<file path="src/rtl/fifo_ptr_ctrl.sv">
// Pointer, occupancy and byte-offset bookkeeping for the DMA longword FIFO
// between the SCSI byte side and the CPU bus state machine.
module fifo_ptr_ctrl #(
    parameter int DEPTH_LOG2 = 3
) (
    input  logic                  clk_i,
    input  logic                  rst_i,
    input  logic                  clrfifo_i,
    input  logic                  loadbo_i,
    input  logic                  a1_i,
    input  logic                  incbo_i,
    input  logic                  incfifo_i,
    input  logic                  decfifo_i,
    input  logic                  incni_i,
    input  logic                  incno_i,
    output logic [DEPTH_LOG2-1:0] wptr_o,
    output logic [DEPTH_LOG2-1:0] rptr_o,
    output logic [1:0]            bo_o,
    output logic [DEPTH_LOG2:0]   wcount_o,
    output logic                  fifofull_o,
    output logic                  fifoempty_o,
    output logic                  boeq0_o,
    output logic                  boeq3_o,
    output logic                  fifoerr_o
);

    localparam logic [DEPTH_LOG2:0]   FULL_CNT = {1'b1, {DEPTH_LOG2{1'b0}}};
    localparam logic [DEPTH_LOG2:0]   CNT_ONE  = (DEPTH_LOG2+1)'(1);
    localparam logic [DEPTH_LOG2-1:0] PTR_ONE  = DEPTH_LOG2'(1);

    typedef enum logic [1:0] {
        OCC_EMPTY   = 2'd0,
        OCC_PARTIAL = 2'd1,
        OCC_FULL    = 2'd2
    } occ_t;

    logic [DEPTH_LOG2:0]   wcount_q, wcount_d;
    logic [DEPTH_LOG2-1:0] wptr_q, wptr_d;
    logic [DEPTH_LOG2-1:0] rptr_q, rptr_d;
    logic [1:0]            bo_q, bo_d;
    logic                  err_q, err_d;
    occ_t                  occ_q, occ_d;

    logic inc_only;
    logic dec_only;

    assign inc_only = incfifo_i & ~decfifo_i;
    assign dec_only = decfifo_i & ~incfifo_i;

    always_comb begin
        wcount_d = wcount_q;
        wptr_d   = wptr_q;
        rptr_d   = rptr_q;
        bo_d     = bo_q;
        err_d    = err_q;
        occ_d    = occ_q;

        if (clrfifo_i) begin
            wcount_d = '0;
            wptr_d   = '0;
            rptr_d   = '0;
            bo_d     = '0;
            err_d    = 1'b0;
            occ_d    = OCC_EMPTY;
        end else begin
            // Over/underflow holds the count and latches the error instead.
            if (inc_only) begin
                if (occ_q == OCC_FULL) begin
                    err_d = 1'b1;
                end else begin
                    wcount_d = wcount_q + CNT_ONE;
                end
            end else if (dec_only) begin
                if (occ_q == OCC_EMPTY) begin
                    err_d = 1'b1;
                end else begin
                    wcount_d = wcount_q - CNT_ONE;
                end
            end

            if (incni_i) begin
                wptr_d = wptr_q + PTR_ONE;
            end
            if (incno_i) begin
                rptr_d = rptr_q + PTR_ONE;
            end

            if (loadbo_i) begin
                bo_d = {a1_i, 1'b0};
            end else if (incbo_i) begin
                bo_d = bo_q + 2'd1;
            end

            case (occ_q)
                OCC_EMPTY: begin
                    if (inc_only) begin
                        occ_d = (wcount_d == FULL_CNT) ? OCC_FULL : OCC_PARTIAL;
                    end
                end
                OCC_PARTIAL: begin
                    if (inc_only && wcount_d == FULL_CNT) begin
                        occ_d = OCC_FULL;
                    end else if (dec_only && wcount_d == '0) begin
                        occ_d = OCC_EMPTY;
                    end
                end
                OCC_FULL: begin
                    if (dec_only) begin
                        occ_d = (wcount_d == '0) ? OCC_EMPTY : OCC_PARTIAL;
                    end
                end
                default: begin
                    occ_d = OCC_EMPTY;
                end
            endcase
        end
    end

    always_ff @(posedge clk_i or posedge rst_i) begin
        if (rst_i) begin
            wcount_q <= '0;
            wptr_q   <= '0;
            rptr_q   <= '0;
            bo_q     <= '0;
            err_q    <= 1'b0;
            occ_q    <= OCC_EMPTY;
        end else begin
            wcount_q <= wcount_d;
            wptr_q   <= wptr_d;
            rptr_q   <= rptr_d;
            bo_q     <= bo_d;
            err_q    <= err_d;
            occ_q    <= occ_d;
        end
    end

    assign wptr_o      = wptr_q;
    assign rptr_o      = rptr_q;
    assign bo_o        = bo_q;
    assign wcount_o    = wcount_q;
    assign fifofull_o  = (occ_q == OCC_FULL);
    assign fifoempty_o = (occ_q == OCC_EMPTY);
    assign boeq0_o     = (bo_q == 2'd0);
    assign boeq3_o     = (bo_q == 2'd3);
    assign fifoerr_o   = err_q;

endmodule

</file>
<file path="config.mk">
export PLATFORM = ihp-sg13g2
export DESIGN_NAME = fifo_ptr_ctrl
export DESIGN_NICKNAME = d
export VERILOG_FILES = /design/src/rtl/fifo_ptr_ctrl.sv
export SDC_FILE = /design/constraint.sdc
export NUM_CORES = 1
export LEC_CHECK = 0
export BUFFER_PORTS_ARGS = -buffer_cell sg13g2_buf_2
export CAP_MARGIN = 15
export CORE_AREA = 24 24 87 90
export DETAILED_ROUTE_END_ITERATION = 8
export DIE_AREA = 0 0 111 114
export HOLD_SLACK_MARGIN = 0.06
export PLACE_DENSITY = 0.64
export SETUP_SLACK_MARGIN = 0.1
export SYNTH_ARGS = -nofsm -noshare
export SYNTH_HDL_FRONTEND = slang
export SYNTH_SLANG_ARGS = --single-unit
</file>
<file path="constraint.sdc">
create_clock -name clk_i -period 1.3 [get_ports clk_i]
set_clock_uncertainty 0.15 [all_clocks]
set_input_delay 0.065 -clock clk_i [delete_from_list [all_inputs] [get_ports clk_i]]
set_output_delay 0.065 -clock clk_i [all_outputs]
set_load 0.005 [all_outputs]
</file>
==> results.sh, run 1 <==
export IMPL_netlist_area_sq_um=1550
export IMPL_p_leak_uw=0.120
export IMPL_crit_path_start="occ_q[1]$_DFFE_PP0P_"
export IMPL_grt_pass1_wl_mm=5.25
export IMPL_antenna_left=0
export IMPL_maxSlewViolCount=0
export IMPL_n_tap_cell=0
export IMPL_synth_comb_area_leader="simple AND/OR/NAND/NOR gates"
export IMPL_core_area_sq_um=3800
export IMPL_reg2reg_from="occ_q[1]$_DFFE_PP0P_"
export IMPL_clk_pin_slew_ns=0.05
export IMPL_dieArea_sq_um=12700
export IMPL_hold_viol=0
export IMPL_hpwl_mm=2.56
export IMPL_antenna_found_initial=0
export IMPL_cts_root_buffer="buf_2"
export IMPL_synth_seq_cells=15
export IMPL_vias_per_cell=5.74
export IMPL_rr_worst_depth=6
export IMPL_critPathMaxFanout=7
export IMPL_fin_crit_ns=1.24
export IMPL_synthMuxAreaShare_pct=0
export IMPL_numCtsBuffers=5
export IMPL_synth_xor_area_share_pct=10.3
export IMPL_drc=0
export IMPL_crit_top_cell="a221oi_1"
export IMPL_maxCapViolations=0
export IMPL_synth_cells=98
export IMPL_synth_compound_area_share_pct=11.3
export IMPL_slowest_stage="dfrbpq_2"
export IMPL_max_slew_margin_rel_pct=91.3
export IMPL_finalSetupViolCount=0
export IMPL_yosys_area_share_simple_pct=26.5
export IMPL_rows=16
export IMPL_end_kind="register"
export IMPL_h_tree_depth=2
export IMPL_synth_cell_types=23
export IMPL_clkSinkCount=15
export IMPL_slowest_delay_ns=0.22
export IMPL_yosysWarningCount=1
export IMPL_mostFrequentLayoutCell="buf_2"
export IMPL_fin_setup_tns_ns=0
export IMPL_min_path_cells=6
export IMPL_path_cells="or2_1 -> inv_1 -> nor4_1 -> a221oi_1 -> o21ai_1 -> a221oi_1"
export IMPL_syn_avg_cell_area_sq_um=15.8
export IMPL_routedWlPerCell_microns=23.8
export IMPL_power_density_nw_per_um2=490
export IMPL_final_cell_mix="buf_2, nor2_1, dfrbpq_1"
export IMPL_vias=821
export IMPL_worstSetupStartpointType="register"
export IMPL_fin_crit_sh_pct=95.5
export IMPL_num_io_pins=27
export IMPL_die_w_microns=111
export IMPL_gp_congestion=0.478
export IMPL_rsz0062_at_grt="true"
export IMPL_status="completed"
export IMPL_routed_wl_mm=3.40
export IMPL_io_buffers=26
export IMPL_whs_ns=0.0713
export IMPL_dr_pass1_iters=4
export IMPL_cp_arrival_ns=1.13
export IMPL_cp_data_required_time_ns=1.19
export IMPL_fmax_mhz=806
export IMPL_path_class="register to register"
export IMPL_clockBufferDepth=2
export IMPL_grt_pass1_vias=820
export IMPL_drt_iter0_markers=89
export IMPL_cts_tree="built"
export IMPL_area_growth_pct=30.6
export IMPL_synth_nets=108
export IMPL_peakVddDrop_v=0.00267
export IMPL_hp_class="input port to register"
export IMPL_diodes=0
export IMPL_tightest_slew_ns=0.217
export IMPL_clock_latency_ns=0.17
export IMPL_die_h_microns=114
export IMPL_yosysSeqAreaShare_pct=47.5
export IMPL_hold_path_startpoint="incbo_i"
export IMPL_start_util_pct=40.7
export IMPL_grt_start_max_net_pins=9
export IMPL_grt_use_total_pct=3.86
export IMPL_drv_fanout=0
export IMPL_layout_nets=154
export IMPL_layout_drive_gt1_share_pct=29.4
export IMPL_grt_overflow_total=0
[metal layers]
layer   vias up  routed length (microns)  global-route usage [%]
Metal1      435                        -                       -
Metal2      364                     2050                    10.9
Metal3       22                     1290                    5.34
Metal4        0                       60                       0
Metal5        -                        0                       0
[report_power, final]
part,switching [uW],internal (uW)
clock,96.5,78.2
combinational,66.6,72.9
sequential,18.4,657
total,182,809
[Yosys cell counts (all sizes together)]
library cell   n  share of area (%)
nor2          16                7.5
dfrbpq        15                 47
nand2          8                3.8
inv            7                2.5
o21ai          7                4.1
xor2           7                6.6
a21oi          5                2.9
nand2b         5                3.6
nor4           4                2.8
xnor2          4                3.8
a221oi         3                2.8
nor3           3                1.8
a22oi          2                1.4
and2           2                1.3
buf            2                2.0
nand3          2                1.2
nor2b          2                1.6
or2            2                1.2
and4           1                1.1
nand4          1               0.70
[stage by stage]
step | utilization [%] | setup slack, ns | instance area [sq um] | instances | total power, uW
global route | 53.1 | -0.0499 | 2020 | 143 | 1040
floorplan | - | 0.153 | 1550 | 98 | 753
global placement | 46.9 | 0.106 | 1780 | 126 | 802
finish | 53.1 | 0.0591 | 2020 | 143 | 990
CTS | 52.6 | 0.104 | 2000 | 143 | 997
detailed placement | 46.9 | 0.0546 | 1780 | 126 | 805
[sequential cells by signal, indices dropped and copies added, names as in the netlist]
| name | count |
|---|---|
| rptr_o | 3 |
| wcount_o | 4 |
| bo_o | 2 |
| occ_q | 2 |
| wptr_o | 3 |
| fifoerr_o | 1 |
[critical path: cells and delay by family, from the launching register on]
| kind | cells | cell delay, ns |
|---|---|---|
| flops | 1 | 0.22 |
| simple gates | 2 | 0.22 |
| compound gates | 3 | 0.40 |
| buf+inv | 1 | 0.12 |
[path summary, 6_finish.rpt]
check,endpoint,slack (ns)
max in group asynchronous,rptr_o[1]$_DFFE_PP0P_,0.31
min in group asynchronous,wcount_o[0]$_DFF_PP0_,0.44
worst max register to register,occ_q[0]$_DFFE_PP0P_,0.06
worst min register to register,fifoerr_o$_DFFE_PP0P_,0.13
worst max-delay path,occ_q[0]$_DFFE_PP0P_,0.06
worst min-delay path,bo_o[1]$_DFFE_PP0P_,0.07
[layout make-up]
cell class	instances	area, sq um
inverter	7	38.1
multi-input combinational	74	766
timing repair buffer	41	428
fill	228	1780
clock inverter	1	5.44
sequential	15	738
clock buffer	5	45.4
[kinds of logic after synthesis]
group	count (synthesis)
buffers and inverters	9
AND/OR/NAND/NOR	46
XOR/XNOR	11
AO/OA/AOI/OAI	17
flip-flops	15
[repair_timing]
item / in CTS / in global routing
setup buffers: 2 / 0
setup endpoints to repair: 1 / 3
pin swaps: 2 / 0
hold endpoints to repair: 16 / 0
hold buffers: 9 / 0
resized for setup: 2 / 2
Note: power is estimated with default switching activity, not from simulation.
==> inputs of run 2 (changes only) <==
CELL_PAD_IN_SITES_DETAIL_PLACEMENT = 0   (was default)
CELL_PAD_IN_SITES_GLOBAL_PLACEMENT = 2   (was default)
CORE_AREA = default   (was 24 24 87 90)
CORE_UTILIZATION = 32   (was default)
CTS_CLUSTER_DIAMETER = 100   (was default)
DIE_AREA = default   (was 0 0 111 114)
PLACE_DENSITY = 0.78   (was 0.64)
==> results.sh, run 2 (synthesized netlist as in run 1, its figures left out) <==
export IMPL_cp_data_required_time_ns=1.20
export IMPL_numCtsBuffers=5
export IMPL_n_tap_cell=0
export IMPL_drt_iter0_markers=58
export IMPL_die_w_microns=105
export IMPL_end_kind="register"
export IMPL_grt_start_max_net_pins=9
export IMPL_gp_congestion=0.451
export IMPL_place_inst=128
export IMPL_core_area_sq_um=4700
export IMPL_whs_ns=0.0697
export IMPL_mostFrequentLayoutCell="buf_2"
export IMPL_drc=0
export IMPL_grt_use_total_pct=4.40
export IMPL_antenna_left=0
export IMPL_rr_worst_depth=6
export IMPL_num_io_pins=27
export IMPL_routedWlPerCell_microns=22.1
export IMPL_vias=842
export IMPL_fin_setup_tns_ns=0
export IMPL_grt_pass1_vias=820
export IMPL_clock_latency_ns=0.18
export IMPL_area_growth_pct=30.5
export IMPL_start_util_pct=32.9
export IMPL_io_buffers=26
export IMPL_largest_register_ffs=4
export IMPL_layout_nets=159
export IMPL_grt_pass1_wl_mm=5.15
export IMPL_final_cell_mix="buf_2, nor2_1, buf_1"
export IMPL_fillers=318
export IMPL_cts_tree="built"
export IMPL_drv_fanout=0
export IMPL_vias_per_cell=5.69
export IMPL_layout_drive_gt1_share_pct=27.7
export IMPL_clk_pin_slew_ns=0.05
export IMPL_diodes=0
export IMPL_clockBufferDepth=2
export IMPL_stdcell_count=148
export IMPL_final_core_util_pct=42.9
export IMPL_power_density_nw_per_um2=493
export IMPL_dieArea_sq_um=10900
export IMPL_cp_arrival_ns=1.14
export IMPL_grt_overflow_total=0
export IMPL_p_leak_uw=0.172
export IMPL_worstSetupStartpointType="register"
export IMPL_clkSinkCount=15
export IMPL_fin_crit_sh_pct=95.8
export IMPL_maxCapViolations=0
export IMPL_critPathMaxFanout=7
export IMPL_h_tree_depth=2
export IMPL_power_total_uw=996
export IMPL_status="completed"
export IMPL_finalSetupViolCount=0
export IMPL_maxSlewViolCount=0
export IMPL_cts_root_buffer="buf_2"
export IMPL_routed_wl_mm=3.27
export IMPL_rows=18
export IMPL_die_h_microns=105
export IMPL_path_class="register to register"
export IMPL_tightest_slew_ns=0.216
export IMPL_fin_crit_ns=1.25
export IMPL_hold_viol=0
export IMPL_max_slew_margin_rel_pct=91.4
export IMPL_antenna_found_initial=0
export IMPL_hp_class="input port to register"
export IMPL_rsz0062_at_grt="true"
export IMPL_dr_pass1_iters=4
export IMPL_r2r_slack_ns=0.05
export IMPL_min_path_cells=5
export IMPL_peakVddDrop_v=0.00197
export IMPL_fmax_mhz=803
export IMPL_hpwl_mm=2.38
## run 2: cell types whose count changed in the layout (fill, tap and decap cells not counted), sizes merged
| cell | delta |
|---|---|
| buf | +7 |
| dlygate4sd3 | -2 |
## run 2: routing by layer
metal | vias to the layer above | routed length [microns] | GRT usage, %
Metal5 | - | 0 | 0
Metal4 | 0 | 81 | 0
Metal3 | 23 | 1190 | 6.14
Metal2 | 377 | 2000 | 12.3
Metal1 | 442 | - | -
## run 2: layout make-up
class	instances	area (sq um)	area share [%]
Clock buffer	5	45.4	2.25
Multi-Input combinational cell	74	744	36.8
Timing Repair Buffer	46	445	22.0
Sequential cell	15	740	36.7
Inverter	7	39.9	1.98
Clock inverter	1	5.44	0.270
## run 2: stage by stage
stage               setup slack, ns  area, sq um
global placement             0.0954         1800
detailed placement           0.0576         1800
finish                       0.0543         2020
CTS                           0.102         1970
global route                -0.0127         2020
floorplan                     0.153         1550
## run 2: repair_timing
action,CTS,global route
gates resized for setup,3,1
hold endpoints to repair,14,0
pin swaps,3,5
setup buffers,1,6
gates cloned,0,0
endpoints found under the setup margin,2,1
hold buffers,7,0
## run 2: path summary, 6_finish.rpt
path	from	endpoint
max in group asynchronous	rst_i	rptr_o[2]$_DFFE_PP0P_
worst max register to register	occ_q[1]$_DFFE_PP0P_	occ_q[0]$_DFFE_PP0P_
min in group asynchronous	rst_i	occ_q[1]$_DFFE_PP0P_
worst min register to register	fifoerr_o$_DFFE_PP0P_	fifoerr_o$_DFFE_PP0P_
worst max-delay path	occ_q[1]$_DFFE_PP0P_	occ_q[0]$_DFFE_PP0P_
worst min-delay path	incfifo_i	occ_q[1]$_DFFE_PP0P_
## run 2: worst max-delay path, stage by stage (launching register included)
cell	delay, ns
dfrbpq_2	0.23
or2_1	0.10
a22oi_1	0.12
buf_1	0.10
a221oi_1	0.18
a22oi_1	0.10
a221oi_1	0.14
## run 2: where the power goes
part,internal [uW],switching (uW)
sequential,658,16.0
combinational,73.0,67.9
clock,78.2,103
==> inputs of run 3 (changes only) <==
==> constraint.sdc (replaced) <==
create_clock -name clk_i -period 1.3 [get_ports clk_i]
set_clock_uncertainty 0.15 [all_clocks]
set_input_delay 0.26 -clock clk_i [delete_from_list [all_inputs] [get_ports clk_i]]
set_output_delay 0.26 -clock clk_i [all_outputs]
set_load 0.005 [all_outputs]
==> results.sh, run 3 (synthesized netlist as in run 1, its figures left out) <==
export IMPL_status="completed"
export IMPL_vias=790
export IMPL_crit_path_start="wcount_o[1]$_DFF_PP0_"
export IMPL_clk_pin_slew_ns=0.06
export IMPL_layout_drive_gt1_share_pct=29.9
export IMPL_p_leak_uw=0.177
export IMPL_largest_register_ffs=4
export IMPL_grt_pass1_wl_mm=4.98
export IMPL_clockBufferDepth=2
export IMPL_metal4_length_microns=31
export IMPL_final_core_util_pct=41.4
export IMPL_die_w_microns=105
export IMPL_grt_use_total_pct=4.12
export IMPL_hold_path_startpoint="a1_i"
export IMPL_rows=18
export IMPL_hpwl_mm=2.44
export IMPL_start_util_pct=32.9
export IMPL_metal3_length_mm=1.11
export IMPL_clock_latency_ns=0.18
export IMPL_fin_crit_sh_pct=90.2
export IMPL_reg2reg_from="wcount_o[1]$_DFF_PP0_"
export IMPL_cp_data_required_time_ns=1.20
export IMPL_routed_wl_mm=3.09
export IMPL_die_h_microns=105
export IMPL_routedWlPerCell_microns=21.4
export IMPL_final_cell_mix="buf_2, nor2_1, dfrbpq_1, buf_1, nand2_1"
export IMPL_power_total_uw=991
export IMPL_num_io_pins=27
export IMPL_numCtsBuffers=5
export IMPL_worstSetupStartpointType="register"
export IMPL_top_layer="Metal4"
export IMPL_fillers=313
export IMPL_gp_congestion=0.454
export IMPL_drc=0
export IMPL_mostFrequentLayoutCell="buf_2"
export IMPL_antenna_found_initial=0
export IMPL_fmax_mhz=853
export IMPL_cp_arrival_ns=1.08
export IMPL_finalSetupViolCount=0
export IMPL_critPathMaxFanout=5
export IMPL_cts_root_buffer="buf_2"
export IMPL_peakVddDrop_v=0.00505
export IMPL_whs_ns=0.115
export IMPL_place_ws_ns=-0.0347
export IMPL_fin_crit_ns=1.17
export IMPL_grt_start_max_net_pins=9
export IMPL_maxSlewViolCount=0
export IMPL_hold_viol=0
export IMPL_rsz0062_at_grt="true"
export IMPL_power_density_nw_per_um2=509
export IMPL_core_area_sq_um=4700
export IMPL_grt_pass1_vias=808
export IMPL_max_slew_margin_rel_pct=91.0
export IMPL_io_buffers=26
export IMPL_drt_iter0_markers=42
export IMPL_diodes=0
export IMPL_maxCapViolations=0
export IMPL_hp_class="input port to register"
export IMPL_wl_metal2_mm=1.95
export IMPL_path_class="register to register"
export IMPL_drv_fanout=0
export IMPL_dieArea_sq_um=10900
export IMPL_tightest_slew_ns=0.224
export IMPL_setup_slack_ns=0.127
export IMPL_dr_pass1_iters=4
export IMPL_layout_nets=155
export IMPL_end_kind="register"
export IMPL_clkSinkCount=15
export IMPL_n_tap_cell=0
export IMPL_area_growth_pct=25.9
export IMPL_vias_per_cell=5.49
export IMPL_grt_overflow_total=0
export IMPL_cts_tree="built"
export IMPL_antenna_left=0
export IMPL_fin_setup_tns_ns=0
export IMPL_h_tree_depth=2
==> run 3: final cells by class <==
cell class              instances  area, sq um  share of cell area (%)
clock buffers                   5         45.4                    2.33
clock inverters                 1         5.44                   0.279
inverters                       7         39.9                    2.05
multi-input cells              74          755                    38.7
flip-flops and latches         15          738                    37.9
repair buffers                 42          365                    18.7
==> run 3: path summary, 6_finish.rpt <==
kind / endpoint / slack [ns] / depth (start not counted)
setup / recovery: occ_q[0]$_DFFE_PP0P_ / 0.13 / 5
hold / removal: bo_o[1]$_DFFE_PP0P_ / 0.11 / 3
max in group asynchronous: wptr_o[1]$_DFFE_PP0P_ / 0.48 / 3
hold reg to reg: fifoerr_o$_DFFE_PP0P_ / 0.14 / 2
min in group asynchronous: occ_q[1]$_DFFE_PP0P_ / 0.31 / 2
setup reg to reg: occ_q[0]$_DFFE_PP0P_ / 0.13 / 5
==> run 3: through the flow <==
stage               instances  instance area, sq um
finish                    144                  1950
global route              144                  1950
CTS                       142                  1920
detailed placement        131                  1820
global placement          131                  1820
floorplan                  98                  1550
==> run 3: routing by layer <==
metal	vias to the layer above	track usage, %
Metal5	-	0
Metal4	0	0
Metal3	12	5.57
Metal1	437	-
Metal2	341	11.7
==> run 3: timing repair <==
item / 4_1_cts / 5_1_grt
hold buffers: 1 / 0
setup buffers: 4 / 2
endpoints found under the hold margin: 1 / 0
endpoints found under the setup margin: 2 / 3
gates resized for setup: 2 / 3
pin swaps: 3 / 5
==> run 3: where the power goes <==
| part | switching [uW] | total, uW | internal, uW |
|---|---|---|---|
| combinational | 65.9 | 132 | 65.7 |
| clock | 108 | 187 | 78.4 |
| sequential | 15.9 | 673 | 657 |
| total | 190 | 991 | 801 |
==> run 3: critical path: stages, from the launching register on <==
cell,delay (ns)
dfrbpq_1,0.22
and2_2,0.12
and4_2,0.11
a221oi_1,0.20
o21ai_1,0.10
a221oi_1,0.14
